--- src/rtl/sonic_rx_sched_pkg.sv ---
// sonic_rx_sched_pkg: shared FSM state type and ring-distance helper for the SONIC RX read scheduler
package sonic_rx_sched_pkg;
  typedef enum logic [1:0] {IDLE, BURST, DONE} state_t;
  function automatic logic [31:0] ring_dist(input logic [31:0] w, input logic [31:0] r, input int unsigned width);
    return (w - r) & ((32'd1 << width) - 32'd1);
  endfunction
endpackage

--- src/rtl/sonic_valid_delay.sv ---
// sonic_valid_delay: fixed-latency valid shift register (req delayed by LAT cycles)
// Ports: clk, rst_n (async active-low), req in, valid out.
module sonic_valid_delay #(
  parameter int LAT = 2
) (
  input  logic clk,
  input  logic rst_n,
  input  logic req,
  output logic valid
);
  logic [LAT-1:0] sr;
  always_ff @(posedge clk or negedge rst_n)
    if (!rst_n) sr <= '0;
    else sr <= (sr << 1) | LAT'(req);
  assign valid = sr[LAT-1];
endmodule

--- src/rtl/sonic_rx_dma_sched.sv ---
// sonic_rx_dma_sched: RX ring read scheduler issuing fixed bursts, valid delay, irq coalescing, overrun flag
// Ports: rd_clock/reset_n; enable, rx_ring_wptr, dma_ready, overrun_clr in;
//        rdreq, rd_address, dma_valid, burst_done, burst_len_out, irq, rx_ring_rptr, overrun out.
// Optional partial-burst flush on idle timeout: define SONIC_RX_SCHED_TIMEOUT_EN.
module sonic_rx_dma_sched
  import sonic_rx_sched_pkg::*;
#(
  parameter int ADDR_WIDTH     = 12,
  parameter int BURST_LEN      = 16,
  parameter int RD_LATENCY     = 2,
  parameter int IRQ_COALESCE   = 4,
  parameter int OVR_MARGIN     = 32,
  parameter int TIMEOUT_CYCLES = 1024
) (
  input  logic                  rd_clock,
  input  logic                  reset_n,
  input  logic                  enable,
  input  logic [ADDR_WIDTH-1:0] rx_ring_wptr,
  input  logic                  dma_ready,
  output logic                  rdreq,
  output logic [ADDR_WIDTH-1:0] rd_address,
  output logic                  dma_valid,
  output logic                  burst_done,
  output logic [ADDR_WIDTH:0]   burst_len_out,
  output logic                  irq,
  output logic [ADDR_WIDTH-1:0] rx_ring_rptr,
  output logic                  overrun,
  input  logic                  overrun_clr
);
  localparam int LW = ADDR_WIDTH + 1;
  state_t state;
  logic [ADDR_WIDTH-1:0] rptr, avail;
  logic [LW-1:0] len, remaining;
  logic [15:0] icnt;
  logic last, full_go, ovr_set, partial;
  assign avail      = ADDR_WIDTH'(ring_dist(32'(rx_ring_wptr), 32'(rptr), ADDR_WIDTH));
  assign rdreq      = state == BURST && dma_ready;
  assign rd_address = rptr;
  assign rx_ring_rptr = rptr;
  assign last       = rdreq && remaining == LW'(1);
  assign full_go    = enable && dma_ready && 32'(avail) >= 32'(BURST_LEN);
  assign ovr_set    = 32'(avail) >= (32'd1 << ADDR_WIDTH) - 32'(OVR_MARGIN);
`ifdef SONIC_RX_SCHED_TIMEOUT_EN
  logic [15:0] timer;
  logic timing;
  assign timing  = state == IDLE && enable && avail != '0 && 32'(avail) < 32'(BURST_LEN);
  assign partial = timing && dma_ready && timer == 16'(TIMEOUT_CYCLES - 1);
  // Timer parks at the threshold until the DMA engine is ready to take the flush.
  always_ff @(posedge rd_clock or negedge reset_n)
    if (!reset_n) timer <= '0;
    else timer <= (!timing || partial) ? '0 : timer == 16'(TIMEOUT_CYCLES - 1) ? timer : timer + 16'd1;
`else
  logic unused_timeout;
  assign partial = 1'b0;
  assign unused_timeout = ^32'(TIMEOUT_CYCLES);
`endif
  always_ff @(posedge rd_clock or negedge reset_n) begin
    if (!reset_n) begin
      state         <= IDLE;
      rptr          <= '0;
      len           <= '0;
      remaining     <= '0;
      icnt          <= '0;
      burst_done    <= 1'b0;
      burst_len_out <= '0;
      irq           <= 1'b0;
      overrun       <= 1'b0;
    end else begin
      // DONE outputs are registered on the last issue, so they coincide with the DONE cycle.
      burst_done    <= last;
      burst_len_out <= last ? len : '0;
      irq           <= last && icnt == 16'(IRQ_COALESCE - 1);
      if (last) icnt <= icnt == 16'(IRQ_COALESCE - 1) ? '0 : icnt + 16'd1;
      overrun <= ovr_set || (overrun && !overrun_clr);
      if (rdreq) begin
        rptr      <= rptr + ADDR_WIDTH'(1);
        remaining <= remaining - LW'(1);
      end
      case (state)
        IDLE: if (full_go || partial) begin
          state     <= BURST;
          len       <= full_go ? LW'(BURST_LEN) : LW'(avail);
          remaining <= full_go ? LW'(BURST_LEN) : LW'(avail);
        end
        BURST: if (last) state <= DONE;
        default: state <= IDLE;
      endcase
    end
  end
  sonic_valid_delay #(.LAT(RD_LATENCY)) u_delay (
    .clk(rd_clock),
    .rst_n(reset_n),
    .req(rdreq),
    .valid(dma_valid)
  );
endmodule
--- config.mk ---
export PLATFORM = asap7
export DESIGN_NAME = sonic_rx_dma_sched
export DESIGN_NICKNAME = d
export VERILOG_FILES = /design/src/rtl/sonic_rx_sched_pkg.sv /design/src/rtl/sonic_valid_delay.sv /design/src/rtl/sonic_rx_dma_sched.sv
export SDC_FILE = /design/constraint.sdc
export NUM_CORES = 1
export LEC_CHECK = 0
export BUFFER_PORTS_ARGS = -buffer_cell BUFx3_ASAP7_75t_R
export CAP_MARGIN = 20
export CORE_AREA = 2.5 2.5 9.3 16.2
export CORNER = TC
export DETAILED_ROUTE_END_ITERATION = 8
export DIE_AREA = 0 0 11.8 18.7
export GPL_ROUTABILITY_DRIVEN = 0
export PLACE_DENSITY = 0.78
export SLEW_MARGIN = 20
export SYNTH_ARGS = -nofsm -noshare
export SYNTH_HDL_FRONTEND = slang
export SYNTH_SLANG_ARGS = --single-unit
--- constraint.sdc ---
# times in ps, capacitances in fF
create_clock -name rd_clock -period 440 [get_ports rd_clock]
set_clock_uncertainty 5 [all_clocks]
set_input_delay 22 -clock rd_clock [delete_from_list [all_inputs] [get_ports rd_clock]]
set_output_delay 22 -clock rd_clock [all_outputs]
set_load 3 [all_outputs]
==> results.ini <==
[floorplan]
num_rows=50
core_um2=91.13
pin_count=59
fp.dieW_um=11.80
dieArea_um2=220.7
start_util=0.4872
dieHeight_um=18.70

[clocking]
cts_sinks=50
hold_buffers=6
clk_latency_ps=58
cts-root-buf=BUFx4
cts.htree.levels=2
numCtsBuffers=5
cts_resized=0
clkTransAtPathRegs_ps=28
cts_tree=built
cts_buffer_depth=2
cts_setup_buffers=0

[route]
wl_per_cell_um=1.576
drtIter0Drc=121
m3WireLength_um=390
antenna_left=0
wl_m4_um=79
via_count=2908
dr.pass1.iters=3
drt-total-wl_um=799
vias_per_cell=5.736
wirelength_m2_um=298
drc=0

[layout]
ff_latch_area_um2=18.95
layout.nets=423
utilization=0.5971
multi_input_area_um2=21.88
stdcell_count=507
drive_gt1_frac=0.3980
n_fill_cell=478
antennaDiodeCount=0
area_growth_pct=22.56

[grt]
grt_start_max_net_pins=36
grt_overflow=0
grtUsageTotal=0.04393
grt_first_pass_wirelength_um=1296
grt_pass1_vias=2707

[placed_design]
io_buffers=46
place_hpwl_um=646.1
pre_cts_ws_ps=13.72
placed_cells=493

[timing]
fmax_mhz=2329
min_period_ps=429.3
min_period_over_period=0.9757
hold_viol=0
postLayoutSetupSlackWorst_ps=10.69
final.setup.tns_ps=0
final-max-slew-violation-count=0
rsz0062_at_grt=false
worst_pin_slew_ps=157.3
setup_viol=0
slew_headroom=0.5085
hold_slack_ps=0.9236

[yosys]
synthArstFlopShare=1.000
ys_seq_elements=50
yosysTopAreaCell=DFFASRHQNx1
syn_area_per_cell_um2=0.1465
synthTopCellsByArea=DFFASRHQNx1 (43%), XOR2x2 (7.2%), XNOR2x2 (6.5%), BUFx2 (4.8%), OR3x1 (4.1%)
ys_types=33
synth_ff_type=DFFASRHQNx1
synth_commonest_cells=DFFASRHQNx1 (50), INVx1 (31), BUFx2 (29), OR3x1 (21)
postSynthCellCount=303
yosysSeqAreaShare=0.4269
ys_warn_count=1
synth_top_area_frac=0.4269
synth_most_common_cell=DFFASRHQNx1
synth_area_um2=44.40

[worst_setup_path]
endpoint_kind=flop
crit_arrival_ps=466
path_cells=AND5x2 > NAND2x1 > OR5x1 > OR5x1 > OR4x1 > OR5x1 > OR3x1 > XOR2x2
critPathSlowestCell=DFFASRHQNx1
regToRegEndpoint=icnt[15]
cp_max_fo=4
cp-start-kind=flop
ff2ff_path_depth=8
r2r_slack_ps=11
r2r-start=remaining[9]
cp_data_required_time_ps=477
crit_type=reg -> reg
max_stage_delay_ps=72
crit_path_frequent_cell=OR5x1

[status]
status=finished clean

[power]
power_density_nw_per_um2=12210
swShare=0.3856
ir_drop_uv=3252
leakagePower_nw=36.08
netSwitchingPower_w=0.0002561
p_clk_frac=0.124
internal_power_w=0.0004081
combPwrFrac=0.558
seqPwrFrac=0.318

[min_path]
hold_path.class=in -> async

[run]
cap_viol_max_count=0

registers in the layout, summed over array words and instances (netlist names):
name and cells:
remaining 13, burst_done 1, u_delay.sr 2, irq 1, rd_address 12, len 1
burst_len_out 1, overrun 1, icnt 16, state 2
worst max-delay path: cells and delay by family, from the launching register on:
family | cells | cell delay (ps)
xor gates and xnor gates | 1 | 35
DFF | 1 | 72
and+or+nand+nor | 7 | 301
how the worst max path moves through the flow:
stage | slack (ps) | from | endpoint | cells past startpoint
floorplan | -10 | remaining[6] | icnt[15] | 8
global placement | 20 | remaining[9] | icnt[15] | 8
detailed placement | 14 | remaining[9] | icnt[15] | 8
CTS | 10 | remaining[9] | icnt[15] | 8
global route | 2 | remaining[9] | icnt[15] | 8
finish | 11 | remaining[9] | icnt[15] | 8
cell families after synthesis:
family,share of synthesized area
buffers and inverters,0.07816
flip-flops,0.4269
adder cells (fa/ha/maj),0.005911
AO/OA/AOI/OAI,0.1379
AND/OR/NAND/NOR,0.2118
other,0.001970
XOR/XNOR,0.1373
metal layers:
metal / part of all wire / vias up / track usage
M1: - / 1144 / -
M2: 0.37 / 1584 / 0.09799
M3: 0.49 / 149 / 0.08704
M4: 0.099 / 31 / 0.01853
M5: 0.039 / 0 / 0.01039
M6: 0 / 0 / 0
M7: 0 / - / 0
power groups by stage:
stage	combinational [W]	sequential, W	clock [W]
2_1_floorplan	0.000296	0.000214	0
3_3_place_gp	0.000369	0.000214	0
3_5_place_dp	0.000372	0.000215	0
4_1_cts	0.000374	0.000212	0.0000828
5_1_grt	0.000389	0.000215	0.0000866
6_report	0.000371	0.000211	0.0000822
cell type report:
class	count	share of cell area
clock buffers	7	0.01688
clock inverters	1	0.001340
inverters	31	0.02492
multi-input cells	191	0.4022
flip-flops and latches	50	0.3483
well taps	100	0.05359
tie cells	62	0.04984
repair buffers	65	0.1029
cell usage in the layout, fill, tap and decap left out, types with 2 or more instances in the layout:
master,instances
AND2x2,20
AND3x1,16
AND4x1,5
AND5x1,2
AO21x1,9
AO221x1,2
AO22x1,2
AOI21x1,6
AOI22x1,2
BUFx10,2
BUFx2,6
BUFx3,59
BUFx4,5
DFFASRHQNx1,50
INVx1,31
MAJx2,2
NAND2x1,8
NAND3x1,3
NOR2x1,8
OA211x2,5
OA21x2,12
OA22x2,2
OAI21x1,8
OR2x2,7
OR3x1,21
OR4x1,3
OR5x1,5
TIEHIx1,50
TIELOx1,12
XNOR2x2,18
XOR2x2,20
metrics by stage:
stage,total power [W],area (um^2)
after floorplan,0.0005096,47.02
after global placement,0.0005829,52.98
after detailed placement,0.0005867,52.98
after CTS,0.0006682,54.41
after global routing,0.0006903,54.41
final,0.0006642,54.41
Note: power is estimated with default switching activity, not from simulation.
